[src/rtl/hmmm_pkg.sv]
// hmmm_pkg: shared state, opcode, instruction-class and mux-select encodings for the HMMM controller
package hmmm_pkg;
  typedef logic [3:0] state_t;
  localparam state_t S_FETCH  = 4'd0;
  localparam state_t S_LOADIR = 4'd1;
  localparam state_t S_DECODE = 4'd2;
  localparam state_t S_EXEC   = 4'd3;
  localparam state_t S_MEMRD  = 4'd4;
  localparam state_t S_MEMWR  = 4'd5;
  localparam state_t S_WB     = 4'd6;
  localparam state_t S_IOIN   = 4'd7;
  localparam state_t S_IOOUT  = 4'd8;
  localparam state_t S_MDWAIT = 4'd9;
  localparam state_t S_HALT   = 4'd10;
  localparam logic [3:0] OP_SYS   = 4'h0;
  localparam logic [3:0] OP_SETN  = 4'h1;
  localparam logic [3:0] OP_LOADN = 4'h2;
  localparam logic [3:0] OP_STORN = 4'h3;
  localparam logic [3:0] OP_MEMR  = 4'h4;
  localparam logic [3:0] OP_ADDN  = 4'h5;
  localparam logic [3:0] OP_ADD   = 4'h6;
  localparam logic [3:0] OP_SUB   = 4'h7;
  localparam logic [3:0] OP_MUL   = 4'h8;
  localparam logic [3:0] OP_DIV   = 4'h9;
  localparam logic [3:0] OP_MOD   = 4'hA;
  localparam logic [3:0] OP_JUMPN = 4'hB;
  localparam logic [3:0] OP_JEQZN = 4'hC;
  localparam logic [3:0] OP_JNEZN = 4'hD;
  localparam logic [3:0] OP_JGTZN = 4'hE;
  localparam logic [3:0] OP_JLTZN = 4'hF;
  typedef enum logic [4:0] {
    C_HALT, C_NOP, C_READ, C_WRITE, C_JUMPR, C_SETN, C_LOADN, C_STOREN,
    C_LOADR, C_STORER, C_ADDN, C_ADD, C_SUB, C_NEG, C_MUL, C_DIV, C_MOD,
    C_JUMPN, C_CALLN, C_JEQZN, C_JNEZN, C_JGTZN, C_JLTZN, C_ILLEGAL
  } cls_t;
  localparam logic [1:0] PC_INC = 2'd0;
  localparam logic [1:0] PC_IMM = 2'd1;
  localparam logic [1:0] PC_RX  = 2'd2;
  localparam logic [1:0] MA_PC  = 2'd0;
  localparam logic [1:0] MA_IMM = 2'd1;
  localparam logic [1:0] MA_RY  = 2'd2;
  localparam logic [1:0] B_RY   = 2'd0;
  localparam logic [1:0] B_RX   = 2'd1;
  localparam logic [1:0] B_ZERO = 2'd2;
  localparam logic [2:0] WD_ALU = 3'd0;
  localparam logic [2:0] WD_IMM = 3'd1;
  localparam logic [2:0] WD_MEM = 3'd2;
  localparam logic [2:0] WD_IO  = 3'd3;
  localparam logic [2:0] WD_MD  = 3'd4;
  localparam logic [2:0] WD_PC  = 3'd5;
  localparam logic [1:0] MD_MUL = 2'd0;
  localparam logic [1:0] MD_DIV = 2'd1;
  localparam logic [1:0] MD_MOD = 2'd2;
endpackage

[src/rtl/hmmm_decoder.sv]
// hmmm_decoder: classifies an HMMM instruction word (instr in; cls, rx_zero out)
module hmmm_decoder import hmmm_pkg::*; (
  input  logic [15:0] instr,
  output cls_t        cls,
  output logic        rx_zero
);
  logic [3:0] lo;
  assign rx_zero = instr[11:8] == 4'h0;
  assign lo = instr[3:0];
  always_comb begin
    cls = C_ILLEGAL;
    case (instr[15:12])
      OP_SYS:   cls = instr[7:4] != 4'h0 ? C_ILLEGAL :
                      lo == 4'h0 ? (rx_zero ? C_HALT : C_ILLEGAL) :
                      lo == 4'h1 ? C_READ : lo == 4'h2 ? C_WRITE :
                      lo == 4'h3 ? C_JUMPR : C_ILLEGAL;
      OP_SETN:  cls = C_SETN;
      OP_LOADN: cls = C_LOADN;
      OP_STORN: cls = C_STOREN;
      OP_MEMR:  cls = lo == 4'h0 ? C_LOADR : lo == 4'h1 ? C_STORER : C_ILLEGAL;
      OP_ADDN:  cls = C_ADDN;
      OP_ADD:   cls = instr == 16'h6000 ? C_NOP : C_ADD;
      OP_SUB:   cls = instr[7:4] == 4'h0 ? C_NEG : C_SUB;
      OP_MUL:   cls = C_MUL;
      OP_DIV:   cls = C_DIV;
      OP_MOD:   cls = C_MOD;
      OP_JUMPN: cls = rx_zero ? C_JUMPN : C_CALLN;
      OP_JEQZN: cls = C_JEQZN;
      OP_JNEZN: cls = C_JNEZN;
      OP_JGTZN: cls = C_JGTZN;
      OP_JLTZN: cls = C_JLTZN;
    endcase
  end
endmodule

[src/rtl/hmmm_controller.sv]
// hmmm_controller: multicycle control FSM driving every HMMM datapath enable/select from state and decoded IR
module hmmm_controller import hmmm_pkg::*; #(
  parameter int MD_TIMEOUT = 64
) (
  input  logic        clk,
  input  logic        reset,
  input  logic [15:0] instr,
  input  logic        rxZero,
  input  logic        rxNeg,
  output logic        irWrite,
  output logic        pcEn,
  output logic [1:0]  pcSrc,
  output logic        memRead,
  output logic        memWrite,
  output logic [1:0]  memAddrSel,
  output logic        aluCtrl,
  output logic        aluASel,
  output logic [1:0]  aluBSel,
  output logic        regWrite,
  output logic [2:0]  wdSel,
  output logic        inReq,
  input  logic        inValid,
  output logic        outValid,
  input  logic        outReady,
  output logic        mdStart,
  output logic [1:0]  mdOp,
  input  logic        mdDone,
  output logic        halted,
  output logic        fault
);
  state_t state_q, state_d;
  logic [15:0] cnt_q, cnt_d;
  logic fault_q, fault_d;
  cls_t cls;
  logic rx_zero, md, ld, st, ind, jmp, go, md_to;
  logic [2:0] wb_sel;
  hmmm_decoder u_dec (.instr(instr), .cls(cls), .rx_zero(rx_zero));
  assign md = cls inside {C_MUL, C_DIV, C_MOD};
  assign ld = cls inside {C_LOADN, C_LOADR};
  assign st = cls inside {C_STOREN, C_STORER};
  assign ind = cls inside {C_LOADR, C_STORER};
  assign jmp = cls inside {C_JUMPN, C_JUMPR, C_JEQZN, C_JNEZN, C_JGTZN, C_JLTZN};
  assign go = cls inside {C_JUMPN, C_JUMPR, C_CALLN} ||
              (cls == C_JEQZN && rxZero) || (cls == C_JNEZN && !rxZero) ||
              (cls == C_JGTZN && !rxZero && !rxNeg) || (cls == C_JLTZN && rxNeg);
  assign wb_sel = cls == C_SETN ? WD_IMM : ld ? WD_MEM : md ? WD_MD : cls == C_CALLN ? WD_PC : WD_ALU;
  assign fault = fault_q;
  always_comb begin
    state_d = state_q;
    cnt_d = 16'd0;
    fault_d = fault_q;
    md_to = 1'b0;
    irWrite = 1'b0;
    pcEn = 1'b0;
    pcSrc = PC_INC;
    memRead = 1'b0;
    memWrite = 1'b0;
    memAddrSel = MA_PC;
    aluCtrl = 1'b0;
    aluASel = 1'b0;
    aluBSel = B_RY;
    regWrite = 1'b0;
    wdSel = WD_ALU;
    inReq = 1'b0;
    outValid = 1'b0;
    mdStart = 1'b0;
    mdOp = MD_MUL;
    halted = 1'b0;
    case (state_q)
      S_FETCH: begin
        memRead = 1'b1;
        state_d = S_LOADIR;
      end
      S_LOADIR: begin
        irWrite = 1'b1;
        pcEn = 1'b1;
        state_d = S_DECODE;
      end
      S_DECODE: begin
        mdStart = md;
        mdOp = cls == C_DIV ? MD_DIV : cls == C_MOD ? MD_MOD : MD_MUL;
        fault_d = fault_q | cls == C_ILLEGAL;
        state_d = cls inside {C_HALT, C_ILLEGAL} ? S_HALT : cls == C_NOP ? S_FETCH :
                  cls == C_READ ? S_IOIN : cls == C_WRITE ? S_IOOUT : md ? S_MDWAIT : S_EXEC;
      end
      S_EXEC: begin
        aluCtrl = cls inside {C_SUB, C_NEG};
        aluASel = cls == C_ADDN;
        aluBSel = cls == C_NEG ? B_ZERO : cls == C_ADDN ? B_RX : B_RY;
        pcEn = go;
        pcSrc = !go ? PC_INC : cls == C_JUMPR ? PC_RX : PC_IMM;
        state_d = ld ? S_MEMRD : st ? S_MEMWR : jmp ? S_FETCH : S_WB;
      end
      S_MEMRD: begin
        memRead = 1'b1;
        memAddrSel = ind ? MA_RY : MA_IMM;
        state_d = S_WB;
      end
      S_MEMWR: begin
        memWrite = 1'b1;
        memAddrSel = ind ? MA_RY : MA_IMM;
        state_d = S_FETCH;
      end
      S_WB: begin
        regWrite = !rx_zero;
        wdSel = wb_sel;
        state_d = S_FETCH;
      end
      S_IOIN: begin
        inReq = 1'b1;
        regWrite = inValid && !rx_zero;
        wdSel = inValid ? WD_IO : WD_ALU;
        state_d = inValid ? S_FETCH : S_IOIN;
      end
      S_IOOUT: begin
        outValid = 1'b1;
        state_d = outReady ? S_FETCH : S_IOOUT;
      end
      S_MDWAIT: begin
        cnt_d = cnt_q + 16'd1;
        md_to = MD_TIMEOUT != 0 && cnt_d == 16'(MD_TIMEOUT);
        fault_d = fault_q | (md_to && !mdDone);
        state_d = mdDone ? S_WB : md_to ? S_HALT : S_MDWAIT;
      end
      S_HALT: halted = 1'b1;
      default: begin
        fault_d = 1'b1;
        state_d = S_HALT;
      end
    endcase
  end
  always_ff @(posedge clk) begin
    if (reset) begin
      state_q <= S_FETCH;
      cnt_q <= 16'd0;
      fault_q <= 1'b0;
    end else begin
      state_q <= state_d;
      cnt_q <= cnt_d;
      fault_q <= fault_d;
    end
  end
endmodule

[config.mk]
export PLATFORM = asap7
export DESIGN_NAME = hmmm_controller
export DESIGN_NICKNAME = d
export VERILOG_FILES = /design/src/rtl/hmmm_pkg.sv /design/src/rtl/hmmm_decoder.sv /design/src/rtl/hmmm_controller.sv
export SDC_FILE = /design/constraint.sdc
export NUM_CORES = 1
export LEC_CHECK = 0
export BUFFER_PORTS_ARGS = -buffer_cell BUFx2_ASAP7_75t_R
export CAP_MARGIN = 40
export CORE_UTILIZATION = 60
export CORNER = TC
export DETAILED_ROUTE_END_ITERATION = 10
export PLACE_DENSITY = 0.88
export SETUP_SLACK_MARGIN = 20.0
export SLEW_MARGIN = 10
export SYNTH_ARGS = -nofsm -noshare
export SYNTH_HDL_FRONTEND = slang
export SYNTH_SLANG_ARGS = --single-unit
[constraint.sdc]
# times in ps, capacitances in fF
create_clock -name clk -period 620 [get_ports clk]
set_clock_uncertainty 15 [all_clocks]
set_input_delay 62 -clock clk [delete_from_list [all_inputs] [get_ports clk]]
set_output_delay 62 -clock clk [all_outputs]
set_load 1 [all_outputs]
# After elaboration in Yosys (flattened, before gate mapping)
# Index checks and enable logic that the tools add are counted.
[classes] addsub=1 mul=0 n_div=0 magnitude_cmp=0 n_eq_ne=52 n_shift=0 mux=54 bitwise_logic=3 reduce_logical=35
[ops] operator="$pmux 5 s16" n=1
[ops] operator="$eq 4x4->1 const B" n=11
[ops] operator="$eq 5x5->1 const B" n=8
[ops] operator="$mux 5" n=8
[ops] operator="$pmux 4 s10" n=1
[ops] operator="$eq 5x4->1 const B" n=7
[ops] operator="$eq 4x3->1 const B" n=8
[ops] operator="$mux 4" n=8
[ops] operator="$mux 2" n=13
[ops] operator="$eq 4x2->1 const B" n=6
[ops] operator="$mux 3" n=8
[ops] operator="$eq 5x3->1 const B" n=4
[ops] operator="$logic_not 4->1" n=5
[ops] operator="$add 16x1->16 const B" n=1
[ops] operator="$eq 16x15->1 const B" n=1
[ops] operator="$eq 16x7->1 const B" n=1
[ops] operator="$eq 4x1->1 const B" n=3
[ops] operator="$mux 1" n=11
[ops] operator="$eq 5x2->1 const B" n=2
[ops] operator="$reduce_bool 2->1" n=5
[ops] operator="$reduce_or 9->1" n=1
[ops] operator="$reduce_or 2->1" n=4
[ops] operator="$logic_and 1x1->1" n=7
[ops] operator="$pmux 3 s2" n=1
[ops] operator="other kinds (11)" n=20
[word_totals] ff_bits=21 latchBits=0 mem_bits_rw=0 mem_bits_ro=0 in_bits=23 out_inout_bits=23 wordCells=148 memories=0

# Depth between registers and ports, before layout
# Gate-level depths: netlist of run 1.
[logic_depth] ltp_word=15 mapped_depth=8 depth_no_buf=7

# By module
# A second synthesis of run 1 with hierarchy kept.
[hier_totals] cells_unflattened=281 hier_area_um2=31.085
[modules_own_cells] module="hmmm_controller" instances=1 cells_each=221 area_per_inst_um2=25.150 seq_area_each_um2=6.124
[modules_own_cells] module="hmmm_decoder" instances=1 cells_each=60 area_per_inst_um2=5.934 seq_area_each_um2=0.000

# Worst setup path after synthesis of run 1
# No wires, ideal clock.
[synth_path] path_kind="input to output" startpoint="in instr[1]" endpoint="out pcSrc[1]" arrival_time_ps=363.0 required_time_ps=543.0 slack_ps=180.0 cell_stages=8 n_path_buf=1 cell_sequence="BUFx4f > OR3x1 > OR4x1 > AO32x1 > OR4x1 > OR4x1 > OR5x1 > INVx2"
[synth_between] elab_chain_len=15 elab_cells_between_ends=34 cone_classes="11 x eq/ne; 12 x mux; 11 x reduce/logical"
[synth_rtl] item="from (decl)" line_no="hmmm_controller.sv:7" rtl="input logic [15:0] instr,"
[synth_rtl] item="$eq 4x2->1" line_no="hmmm_decoder.sv:16" rtl="lo == 4'h3 ? C_JUMPR : C_ILLEGAL;"
[synth_rtl] item="$mux 5" line_no="hmmm_decoder.sv:16"
[synth_rtl] item="$mux 5 (2 in a row)" line_no="hmmm_decoder.sv:15" rtl="lo == 4'h1 ? C_READ : lo == 4'h2 ? C_WRITE :"
[synth_rtl] item="$mux 5" line_no="hmmm_decoder.sv:14" rtl="lo == 4'h0 ? (rx_zero ? C_HALT : C_ILLEGAL) :"
[synth_rtl] item="$mux 5" line_no="hmmm_decoder.sv:13" rtl="OP_SYS: cls = instr[7:4] != 4'h0 ? C_ILLEGAL :"
[synth_rtl] item="$pmux 5 s16 *" line_no="hmmm_decoder.sv:12" rtl="case (instr[15:12])"
[synth_rtl] item="$eq 5x5->1 (tied with other cells)" line_no="hmmm_controller.sv:43" rtl="assign go = cls inside {C_JUMPN, C_JUMPR, C_CALLN} ||"
[synth_rtl] item="$reduce_bool 3->1 or $logic_and 1x1->1 (tied branches)" line_no="hmmm_controller.sv:43, hmmm_controller.sv:44"
[synth_rtl] item="$logic_or 1x1->1" line_no="hmmm_controller.sv:43"
[synth_rtl] item="$logic_or 1x1->1 (2 in a row)" line_no="hmmm_controller.sv:44" rtl="(cls == C_JEQZN && rxZero) || (cls == C_JNEZN && !rxZero) ||"
[synth_rtl] item="$logic_or 1x1->1" line_no="hmmm_controller.sv:45" rtl="(cls == C_JGTZN && !rxZero && !rxNeg) || (cls == C_JLTZN && rxNeg);"
[synth_rtl] item="$mux 2 *" line_no="hmmm_controller.sv:91" rtl="pcSrc = !go ? PC_INC : cls == C_JUMPR ? PC_RX : PC_IMM;"
[synth_rtl] item="$mux 2 *" line_no="hmmm_controller.sv:69" rtl="case (state_q)"
[synth_rtl] item="to (decl)" line_no="hmmm_controller.sv:12" rtl="output logic [1:0] pcSrc,"
# Every way passes the cells marked *; elsewhere a longest branch is shown, timed or not.

# Final worst setup path of run 1
[layout_path] startpoint="in instr[9]" endpoint="out pcSrc[1]"
[layout_between] elab_chain_len=13 elab_cells_between_ends=28 cone_classes="8 x eq/ne; 9 x mux; 11 x reduce/logical"
[layout_rtl] item="$logic_not 4->1" line_no="hmmm_decoder.sv:8" rtl="assign rx_zero = instr[11:8] == 4'h0;"
[layout_rtl] item="$mux 5 (2 in a row)" line_no="hmmm_decoder.sv:14"
[layout_rtl] item="$mux 5" line_no="hmmm_decoder.sv:13"
[layout_rtl] item="$pmux 5 s16 *" line_no="hmmm_decoder.sv:12"
[layout_rtl] item="$eq 5x5->1 (tied with other cells)" line_no="hmmm_controller.sv:43"
[layout_rtl] item="$reduce_bool 3->1 or $logic_and 1x1->1 (tied branches)" line_no="hmmm_controller.sv:43, hmmm_controller.sv:44"
[layout_rtl] item="$logic_or 1x1->1" line_no="hmmm_controller.sv:43"
[layout_rtl] item="$logic_or 1x1->1 (2 in a row)" line_no="hmmm_controller.sv:44"
[layout_rtl] item="$logic_or 1x1->1" line_no="hmmm_controller.sv:45"
[layout_rtl] item="$mux 2 *" line_no="hmmm_controller.sv:91"
[layout_rtl] item="$mux 2 *" line_no="hmmm_controller.sv:69"
# Marked as above.

==> flow_summary_export.csv, run 1 <==
group,metric,value,unit
run_status,outcome,"finished, final reports clean",
clock_network,root_buffer,"BUFx2",
route,drtAntennaViolNets,0,
finish,drive_gt1_share,36.8,%
power_and_ir_drop,ir_worst_vdd,1040,uV
clock_network,cts_made_buffers,3,
timing,setup_viol,0,
grt,grt_pass1_wl,941,um
place,dp_hpwl,469,um
timing,period_needed,484,ps
logic_synthesis,yosysWarnings,1,
timing,rsz0062_at_grt,"no",
setup_path,required,543,ps
route,wl_m2,223,um
route,wl_m4,74,um
setup_path,critical_path.max_fanout,6,
timing,final.setup.tns,0,ps
power_and_ir_drop,leakage,29.0,nW
clock_network,cts_resized,0,
logic_synthesis,ys_types,33,
clock_network,hold_buffers,0,
power_and_ir_drop,clock_power_share,17.5,%
timing,max-slew-margin-rel,68.1,%
finish,stdcell_area,32.7,sq um
setup_path,arrival,407,ps
logic_synthesis,yosysMostFrequentCell,"AND3x1",
power_and_ir_drop,power.density,4180,nW/um^2
route,m3_length,270,um
timing,hold_violations,0,
clock_network,ctsLongestPathBuffers,2,
logic_synthesis,synth.top_cell.area_share,21.5,%
logic_synthesis,seq_area_frac_synth,21.5,%
clock_network,cts_tree,"done",
setup_path,end_kind,"output pin",
logic_synthesis,synth_area,28.4,sq um
floorplan,initial_core_util,61.9,%
place,dp.cells,334,
floorplan,die_height,8.88,um
route,drt_iter0_drc,58,
logic_synthesis,yosys-top-cells-count,"AND3x1, DFFHQNx1, NAND2x1",
route,routedWlPerCell,1.72,um
route,wirelength,581,um
grt,grt_max_degree,17,
finish,fin_cells,338,
setup_path,path_class,"input port to output pin",
logic_synthesis,ys_top_cells_by_area,"DFFHQNx1, AND3x1, NAND2x1",
route,drc,0,
clock_network,cts.sinks,21,
grt,grt_usage,8.97,%
power_and_ir_drop,pwr-share-seq,39.1,%
power_and_ir_drop,power_frac_comb,43.3,%
logic_synthesis,synth_largest_area_cell,"DFFHQNx1",
timing,fmax,2.06,GHz
place,io_buffers,45,
min_path,hp-class,"input port to flip-flop",
clock_network,cts_max_level,1,
logic_synthesis,syn_inst,251,
floorplan,die_x,8.88,um
floorplan,core-area,45.9,sq um
finish,n_antenna_cell,0,
power_and_ir_drop,switching_share,36.3,%
flow_run,drv_cap,0,
power_and_ir_drop,p_sw,0.0495,mW
power_and_ir_drop,internal_power,0.0870,mW
grt,grt_pass1_vias,2215,
timing,slew_viol_final,0,
route,drtPass1Iterations,4,
floorplan,die-area,78.9,sq um
logic_synthesis,yosys_most_used_dff,"DFFHQNx1",
finish,final_nets,312,
place,placed_cell_area,32.2,sq um
finish,finish.utilization,71.1,%
timing,fin_crit_sh,78.1,%
route,vias_per_cell,7.39,
grt,grt-ovfl-total,0,
timing,worst_pin_slew,102,ps
route,num_vias,2498,
logic_synthesis,syn_area_per_cell,0.113,sq um
logic_synthesis,synth-seq-cells,21,
floorplan,rows,25,
clock_network,postCtsSetupBuffers,0,
place,place.gp.congestion,0.532,
setup_path,cp-start-kind,"input port",
logic_synthesis,async_reset_ff_share,0,%
logic_synthesis,synth_fp_nets,274,
floorplan,ios,46,
clock_network,clk_pin_slew,36,ps
power_and_ir_drop,power,0.137,mW
clock_network,clk_latency,48,ps
finish,syn_to_final_growth,14.9,%
[power groups by stage]
| stage | sequential (mW) | clock (mW) | combinational (mW) |
|---|---|---|---|
| 5_1_grt | 0.0540 | 0.0251 | 0.0615 |
| 2_1_floorplan | 0.0488 | 0 | 0.0536 |
| 3_5_place_dp | 0.0552 | 0 | 0.0588 |
| 4_1_cts | 0.0532 | 0.0240 | 0.0589 |
| 3_3_place_gp | 0.0553 | 0 | 0.0586 |
| 6_report | 0.0534 | 0.0240 | 0.0592 |
[kinds of logic after synthesis]
group | share of synthesized area, %
buffers and inverters | 6.21
and+or+nand+nor | 48.0
xor gates and xnor gates | 1.69
AOI/OAI and AO/OA | 22.6
DFF | 21.5
[cell type report]
| type | instances | area [sq um] |
|---|---|---|
| Multi-Input combinational cell | 199 | 20.5 |
| Timing Repair Buffer | 45 | 3.28 |
| Fill cell | 277 | 13.3 |
| Sequential cell | 21 | 6.12 |
| Tap cell | 50 | 1.46 |
| Clock buffer | 4 | 0.423 |
| Inverter | 19 | 0.846 |
[flip-flops by register name, summed over array words and instances, names as in the netlist]
register,count
cnt_q,16
fault,1
state_q,4
[worst max-delay path, stage by stage]
cell and delay (ps):
BUFx2 16, OR4x1 53, OR4x1 46, AO32x1 45, OR4x1 51, OR4x1 53
OR5x1 53, INVx2 9, BUFx2 18
[per-layer routing]
layer  part of all wire, %  GRT usage, %  vias up
M2                      38          21.5     1298
M3                      46          17.0      174
M1                       -             -     1005
M5                     2.1          1.50        0
M7                       0             0        -
M6                       0             0        0
M4                      13          3.54       21
[cells in the final DEF (no fill, tap or decap), types with 2 or more instances in the layout]
cell and n:
DFFHQNx1 21, OA33x2 2, AND4x1 8, AO21x1 8
OAI21x1 3, INVx1 18, NOR3x1 6, BUFx2 48
OA21x2 12, NAND2x1 21, OR3x1 14, AND2x2 20
OR4x1 12, AOI211x1 3, OR2x2 9, NOR2x1 11
OA211x2 7, AND3x1 34, AND5x1 2, OR5x1 6
AOI21x1 4, AO221x1 4, AO32x1 3, XOR2x2 3
[through the flow]
step / worst slack [ps] / hold slack, ps
2_1_floorplan: 180 / 41.7
3_3_place_gp: 141 / 50.3
3_5_place_dp: 141 / 50.5
4_1_cts: 139 / 8.61
5_1_grt: 131 / 8.19
6_report: 136 / 9.33
[final timing paths]
path / from / endpoint / slack [ps] / depth (start not counted)
worst min-delay path: reset / fault$_SDFFE_PP0N_ / 9 / 2
worst max register to register: cnt_q[0]$_SDFF_PP0_ / state_q[0]$_SDFFE_PP0N_ / 227 / 7
worst min register to register: cnt_q[4]$_SDFF_PP0_ / cnt_q[4]$_SDFF_PP0_ / 49 / 2
worst max-delay path: instr[9] / pcSrc[1] / 136 / 9
(Power assumes the default switching activity.)
==> run 2, diff against run 1 <==
--- a/config.mk
+++ b/config.mk
@@ -7,10 +7,10 @@
 export LEC_CHECK = 0
 export BUFFER_PORTS_ARGS = -buffer_cell BUFx2_ASAP7_75t_R
 export CAP_MARGIN = 40
-export CORE_UTILIZATION = 60
+export CORE_UTILIZATION = 51
 export CORNER = TC
 export DETAILED_ROUTE_END_ITERATION = 10
-export PLACE_DENSITY = 0.88
+export PLACE_DENSITY = 0.8
 export SETUP_SLACK_MARGIN = 20.0
 export SLEW_MARGIN = 10
 export SYNTH_ARGS = -nofsm -noshare
==> constraint.sdc (replaced) <==
# times in ps, capacitances in fF
create_clock -name clk -period 390 [get_ports clk]
set_clock_uncertainty 15 [all_clocks]
set_input_delay 39 -clock clk [delete_from_list [all_inputs] [get_ports clk]]
set_output_delay 39 -clock clk [all_outputs]
set_load 1 [all_outputs]
==> run 2 against run 1 <==
Net effect:
- the run now ends with setup timing unresolved
- non-clock buffer count increased by 33
- wire length rose by 12%
- worst hold slack got worse by 7.0 ps
- cell count up 11%
- critical path depth stayed put
- largest power group unchanged
- power grew 67%
- utilization fell by 4.3 points
- sequential cell count did not move
- via count is 6.6% higher
- sequential power grew 54%
==> flow_summary_export.csv, run 2 (synthesis results as in run 1) <==
group,metric,value,unit
timing,rsz0062_at_grt,"yes",
flow_run,drv_cap,0,
timing,max-slew-margin-rel,69.2,%
setup_path,cp-startpoint,"instr[6]",
timing,hold_violations,0,
grt,grt_pass1_vias,2489,
route,drtAntennaViolNets,0,
grt,grt_usage,8.98,%
finish,syn_to_final_growth,26.7,%
setup_path,r2r_slack,37,ps
timing,worst_slack,-2.71,ps
grt,grt_pass1_wl,1070,um
finish,final_nets,345,
clock_network,cts.sinks,21,
route,drtPass1Iterations,4,
route,wirelength,651,um
clock_network,cts_max_level,1,
finish,n_antenna_cell,0,
grt,grt-ovfl-total,0,
place,dp_hpwl,528,um
run_status,violations,"setup timing",
timing,fmax,2.55,GHz
floorplan,die-area,89.6,sq um
power_and_ir_drop,leakage,34.4,nW
place,dp.cells,367,
setup_path,required,336,ps
timing,period_needed,393,ps
min_path,hold_path_startpoint,"reset",
grt,grt_max_degree,15,
route,routedWlPerCell,1.74,um
route,wl_m4,62,um
clock_network,root_buffer,"BUFx2",
floorplan,rows,27,
floorplan,initial_core_util,52.7,%
clock_network,clk_pin_slew,37,ps
timing,slew_viol_final,0,
finish,drive_gt1_share,43.3,%
finish,regMostFlops,"cnt_q",
setup_path,crit_end,"pcSrc[1]",
finish,final_cell_mix,"BUFx2, AND3x1, BUFx3",
floorplan,ios,46,
route,num_vias,2663,
setup_path,rr_startpoint,"cnt_q[1]$_SDFF_PP0_",
setup_path,critical_path.max_fanout,4,
run_status,outcome,"complete, but fails checks",
timing,worst_pin_slew,98.4,ps
route,drc,0,
timing,fin_crit_sh,101,%
timing,whs,2.34,ps
route,wl_m2,260,um
timing,setup_viol,2,
finish,largest_reg_flops,16,
floorplan,die_x,9.46,um
route,vias_per_cell,7.10,
setup_path,r2r-end,"state_q[0]$_SDFFE_PP0N_",
clock_network,ctsLongestPathBuffers,2,
clock_network,cts_tree,"done",
route,drt_iter0_drc,55,
finish,fin_cells,375,
setup_path,path_class,"input port to output pin",
setup_path,cp-start-kind,"input port",
power_and_ir_drop,power.density,6350,nW/um^2
power_and_ir_drop,ir_worst_vdd,1960,uV
finish,finish.utilization,66.8,%
place,io_buffers,45,
clock_network,clk_latency,48,ps
finish,layout_commonest_cell,"BUFx2",
floorplan,core-area,53.9,sq um
finish,fillerInstances,302,
setup_path,arrival,339,ps
place,dpl_worst_slack,-9.95,ps
min_path,hp-class,"input port to flip-flop",
setup_path,rr_worst_depth,7,
floorplan,die_height,9.46,um
setup_path,end_kind,"output pin",
route,m3_length,306,um
clock_network,cts_made_buffers,3,
place,place.gp.congestion,0.565,
## run 2: changes by cell type in the layout (fill, tap and decap cells not counted), sizes merged
cell	before	now
BUF	49	82
## run 2: worst max-delay path, cell delays in order
cell and delay [ps]:
BUFx6f 12, OR4x1 44, OR4x1 39, AO32x1 44
OR4x1 45, OR4x1 40, OR5x1 47, INVx2 9
BUFx3 16
## run 2: power by group
group	switching (mW)	internal (mW)	leakage, nW
sequential	0.0112	0.0711	4.61
combinational	0.0506	0.0573	29.2
clock	0.0195	0.0187	0.512
## run 2: repair_timing
| action | CTS | global route |
|---|---|---|
| endpoints found under the hold margin | 2 | 0 |
| setup buffers | 2 | 1 |
| gates cloned | 0 | 0 |
| pin swaps | 8 | 3 |
| endpoints found under the setup margin | 2 | 2 |
| resized for setup | 12 | 0 |
| hold buffers | 1 | 0 |
## run 2: layer usage
metal | track usage (%) | part of all wire, % | vias to the layer above
M4 | 2.36 | 9.5 | 20
M3 | 17.7 | 47 | 155
M1 | - | - | 1071
M2 | 21.2 | 40 | 1417
M7 | 0 | 0 | -
M5 | 2.22 | 3.4 | 0
M6 | 0 | 0 | 0
## run 2: worst min path at each step
stage	endpoint	cells past startpoint
6_report	fault$_SDFFE_PP0N_	3
5_1_grt	fault$_SDFFE_PP0N_	3
4_1_cts	fault$_SDFFE_PP0N_	3
3_5_place_dp	fault$_SDFFE_PP0N_	2
3_3_place_gp	fault$_SDFFE_PP0N_	2
2_1_floorplan	fault$_SDFFE_PP0N_	1
## run 2: stage by stage
step | TNS [ps] | area [sq um] | power (mW)
finish | -2.90 | 36.0 | 0.229
global route | -15.0 | 36.0 | 0.235
CTS | 0 | 35.9 | 0.228
detailed placement | -14.6 | 35.0 | 0.190
global placement | -9.83 | 35.0 | 0.189
floorplan | 0 | 28.6 | 0.163
## run 2: cell type report
type	count	area (sq um)	area share [%]
clock buffer	4	0.423	1.17
inverter	19	0.846	2.35
multi-input combinational	199	20.5	57.0
sequential	21	6.12	17.0
tap	54	1.57	4.37
timing repair buffer	78	6.52	18.1
==> run 3, diff against run 2 <==
--- a/config.mk
+++ b/config.mk
@@ -5,9 +5,10 @@
 export SDC_FILE = /design/constraint.sdc
 export NUM_CORES = 1
 export LEC_CHECK = 0
+export ABC_AREA = 1
 export BUFFER_PORTS_ARGS = -buffer_cell BUFx2_ASAP7_75t_R
 export CAP_MARGIN = 40
-export CORE_UTILIZATION = 51
+export CORE_UTILIZATION = 52
 export CORNER = TC
 export DETAILED_ROUTE_END_ITERATION = 10
 export PLACE_DENSITY = 0.8
==> run 3 against run 2 <==
Net effect:
- critical endpoint is now wdSel[1]
- largest power group unchanged
- combinational power up 6%
- worst setup slack better by 33 ps
- non-clock buffer count down 21
- critical path type unchanged
- cell count up 8.3%
- area after synthesis up 13%
- highest routed layer unchanged
- count of clock-buffer cells in the layout unchanged
- power up 2.0%
- the run now ends clean
- wire length down 13%
- clock power about the same
==> flow_summary_export.csv, run 3 <==
group,metric,value,unit
setup_path,rr_startpoint,"cnt_q[4]$_SDFF_PP0_",
clock_network,clk_pin_slew,38,ps
finish,ff_latch_area,6.12,sq um
clock_network,root_buffer,"BUFx2",
clock_network,ctsLongestPathBuffers,2,
timing,fin_crit_sh,92.2,%
floorplan,die_x,9.85,um
logic_synthesis,yosysWarnings,1,
grt,grt_pass1_vias,2260,
finish,multiInputGateArea,23.1,sq um
timing,setup_viol,0,
timing,period_needed,360,ps
logic_synthesis,synth_area,32.0,sq um
floorplan,rows,28,
timing,worst_pin_slew,92.0,ps
grt,grt-ovfl-total,0,
setup_path,critPathBufInv,4,
place,io_buffers,45,
route,drt_iter0_drc,18,
logic_synthesis,seq_area_frac_synth,19.1,%
route,wirelength,568,um
clock_network,cts_tree,"done",
power_and_ir_drop,ir_worst_vdd,2080,uV
finish,drive_gt1_share,30.3,%
logic_synthesis,syn_inst,297,
route,wl_m2,238,um
finish,final_cell_mix,"NOR2x1, BUFx2, INVx1",
logic_synthesis,async_reset_ff_share,0,%
finish,n_antenna_cell,0,
power_and_ir_drop,switching_share,39.7,%
route,drtAntennaViolNets,0,
logic_synthesis,synth_fp_nets,320,
setup_path,critical_path.max_fanout,5,
clock_network,cts_max_level,1,
setup_path,arrival,306,ps
timing,slew_viol_final,0,
timing,final.setup.tns,0,ps
setup_path,path_delay_family,"simple AND/OR/NAND/NOR gates",
floorplan,core-area,58.8,sq um
clock_network,cts.sinks,21,
min_path,hold_path_startpoint,"outReady",
finish,largest_reg_flops,16,
setup_path,r2r_slack,43,ps
floorplan,initial_core_util,54.5,%
power_and_ir_drop,clock_power_share,16.5,%
finish,syn_to_final_growth,18.1,%
run_status,outcome,"finished, final reports clean",
route,m3_length,250,um
route,vias_per_cell,5.97,
route,routedWlPerCell,1.40,um
setup_path,end_kind,"output pin",
place,dp.cells,392,
min_path,min_path_cells,4,
clock_network,clk_latency,48,ps
logic_synthesis,yosys_most_used_dff,"DFFHQNx1",
timing,max-slew-margin-rel,71.2,%
grt,grt_pass1_wl,956,um
power_and_ir_drop,internal_power,0.140,mW
place,place.gp.congestion,0.558,
power_and_ir_drop,p_sw,0.0926,mW
timing,fmax,2.78,GHz
logic_synthesis,ys_types,30,
logic_synthesis,synth-seq-cells,21,
logic_synthesis,yosysMostFrequentCell,"NOR2x1",
timing,rsz0062_at_grt,"yes",
setup_path,rr_worst_depth,10,
power_and_ir_drop,pwr-share-seq,33.9,%
floorplan,ios,46,
min_path,hold_path_end,"state_q[3]$_SDFFE_PP0N_",
power_and_ir_drop,power_frac_comb,49.5,%
route,wl_m4,58,um
logic_synthesis,yosys-top-cells-count,"NOR2x1, INVx1, NAND2x1",
finish,regMostFlops,"cnt_q",
finish,finish.utilization,64.3,%
min_path,hp-class,"input port to flip-flop",
setup_path,cpPeakStageDelay,27,ps
finish,fillerInstances,332,
power_and_ir_drop,power.density,6170,nW/um^2
finish,layout_commonest_cell,"NOR2x1",
logic_synthesis,ys_top_cells_by_area,"DFFHQNx1, NOR2x1, NAND2x1",
logic_synthesis,synth_largest_area_cell,"DFFHQNx1",
floorplan,die_height,9.85,um
grt,grt_usage,7.32,%
floorplan,die-area,96.9,sq um
setup_path,r2r-end,"state_q[0]$_SDFFE_PP0N_",
finish,fin_cells,406,
route,drtPass1Iterations,2,
power_and_ir_drop,leakage,32.7,nW
place,dp_hpwl,495,um
timing,hold_violations,0,
flow_run,drv_cap,0,
setup_path,cp-start-kind,"input port",
logic_synthesis,synth.top_cell.area_share,19.1,%
setup_path,worstPathCellList,"BUFx2, INVx2, NOR2x1, NAND2x1, NOR2x1, NOR2x1, NAND2x1, OAI21x1, OAI21x1, BUFx3, OAI21x1, AO21x1, BUFx2",
grt,grt_max_degree,13,
setup_path,crit_slowest_cell,"BUFx2",
logic_synthesis,syn_area_per_cell,0.108,sq um
route,num_vias,2423,
setup_path,path_class,"input port to output pin",
clock_network,cts_made_buffers,3,
route,drc,0,
setup_path,required,336,ps
finish,final_nets,374,
## run 3: changes by cell type in the layout (fill, tap and decap cells not counted), moves of 7 or more
cell	previous run	this run
NOR2x1	11	51
INVx1	18	43
BUFx3	34	12
NAND2x1	21	39
AND3x1	34	19
OAI21x1	3	17
NAND3x1	1	12
OR4x1	12	1
AOI21x1	4	14
OR3x1	14	4
OR2x2	9	1
OA211x2	7	0
## run 3: per-stage QoR
stage	instance area (sq um)	power, mW	hold slack [ps]	setup WS (ps)
after detailed placement	36.4	0.193	39.4	18.7
final	37.8	0.233	4.84	30.3
after global placement	36.4	0.193	38.4	24.4
after CTS	37.0	0.230	4.50	22.3
after global routing	37.8	0.242	3.53	17.3
after floorplan	32.0	0.170	37.3	61.2
## run 3: worst max-delay path by stage
stage	end	startpoint	cells past startpoint
2_1_floorplan	state_q[0]$_SDFFE_PP0N_	cnt_q[4]$_SDFF_PP0_	10
3_3_place_gp	pcEn	instr[15]	13
3_5_place_dp	pcSrc[0]	instr[13]	13
4_1_cts	pcSrc[0]	instr[13]	13
5_1_grt	pcSrc[1]	instr[12]	13
6_report	wdSel[1]	instr[15]	13
## run 3: repair_timing
action,in CTS,in global routing
hold endpoints to repair,4,0
setup endpoints to repair,2,3
setup buffers,1,8
pin swaps,1,6
hold buffers,1,0
gates cloned,0,0
resized for setup,0,2
## run 3: cells by family (layout without fill, tap and decap cells)
logic type      after synthesis  count (layout)  synth area share [%]
simple gates                162             162                  51.0
flops                        21              21                  19.1
buf+inv                      56             109                  9.11
compound gates               54              54                  18.7
xor+xnor                      4               4                  2.00
## run 3: metal layers
layer	GRT usage, %	up-vias	share of wire (%)
M1	-	1047	-
M2	18.2	1247	42
M3	13.1	109	44
M4	2.58	20	10
M5	1.69	0	3.5
M6	0	0	0
M7	0	-	0
## run 3: power by group through the flow
| stage | Sequential, mW | Combinational (mW) | Clock, mW |
|---|---|---|---|
| finish | 0.0791 | 0.115 | 0.0385 |
| global route | 0.0793 | 0.122 | 0.0408 |
| CTS | 0.0791 | 0.112 | 0.0388 |
| detailed placement | 0.0822 | 0.111 | 0 |
| global placement | 0.0820 | 0.111 | 0 |
| floorplan | 0.0809 | 0.0896 | 0 |
## run 3: worst register-to-register path, stage delays in order (launching register included)
cell and delay (ps):
DFFHQNx1 71, NOR2x1 24, NAND2x1 18, NOR2x1 34, NAND3x2 39, NOR3x1 29
XOR2x2 45, NOR3x2 22, NAND2x1 16, NAND2x1 11, AOI21x1 12
## run 3: cell type report
| class | count | area share (%) |
|---|---|---|
| flip-flops and latches | 21 | 16.2 |
| inverters | 48 | 5.78 |
| well taps | 56 | 4.32 |
| clock buffers | 4 | 1.12 |
| repair buffers | 57 | 11.5 |
| multi-input cells | 220 | 61.1 |
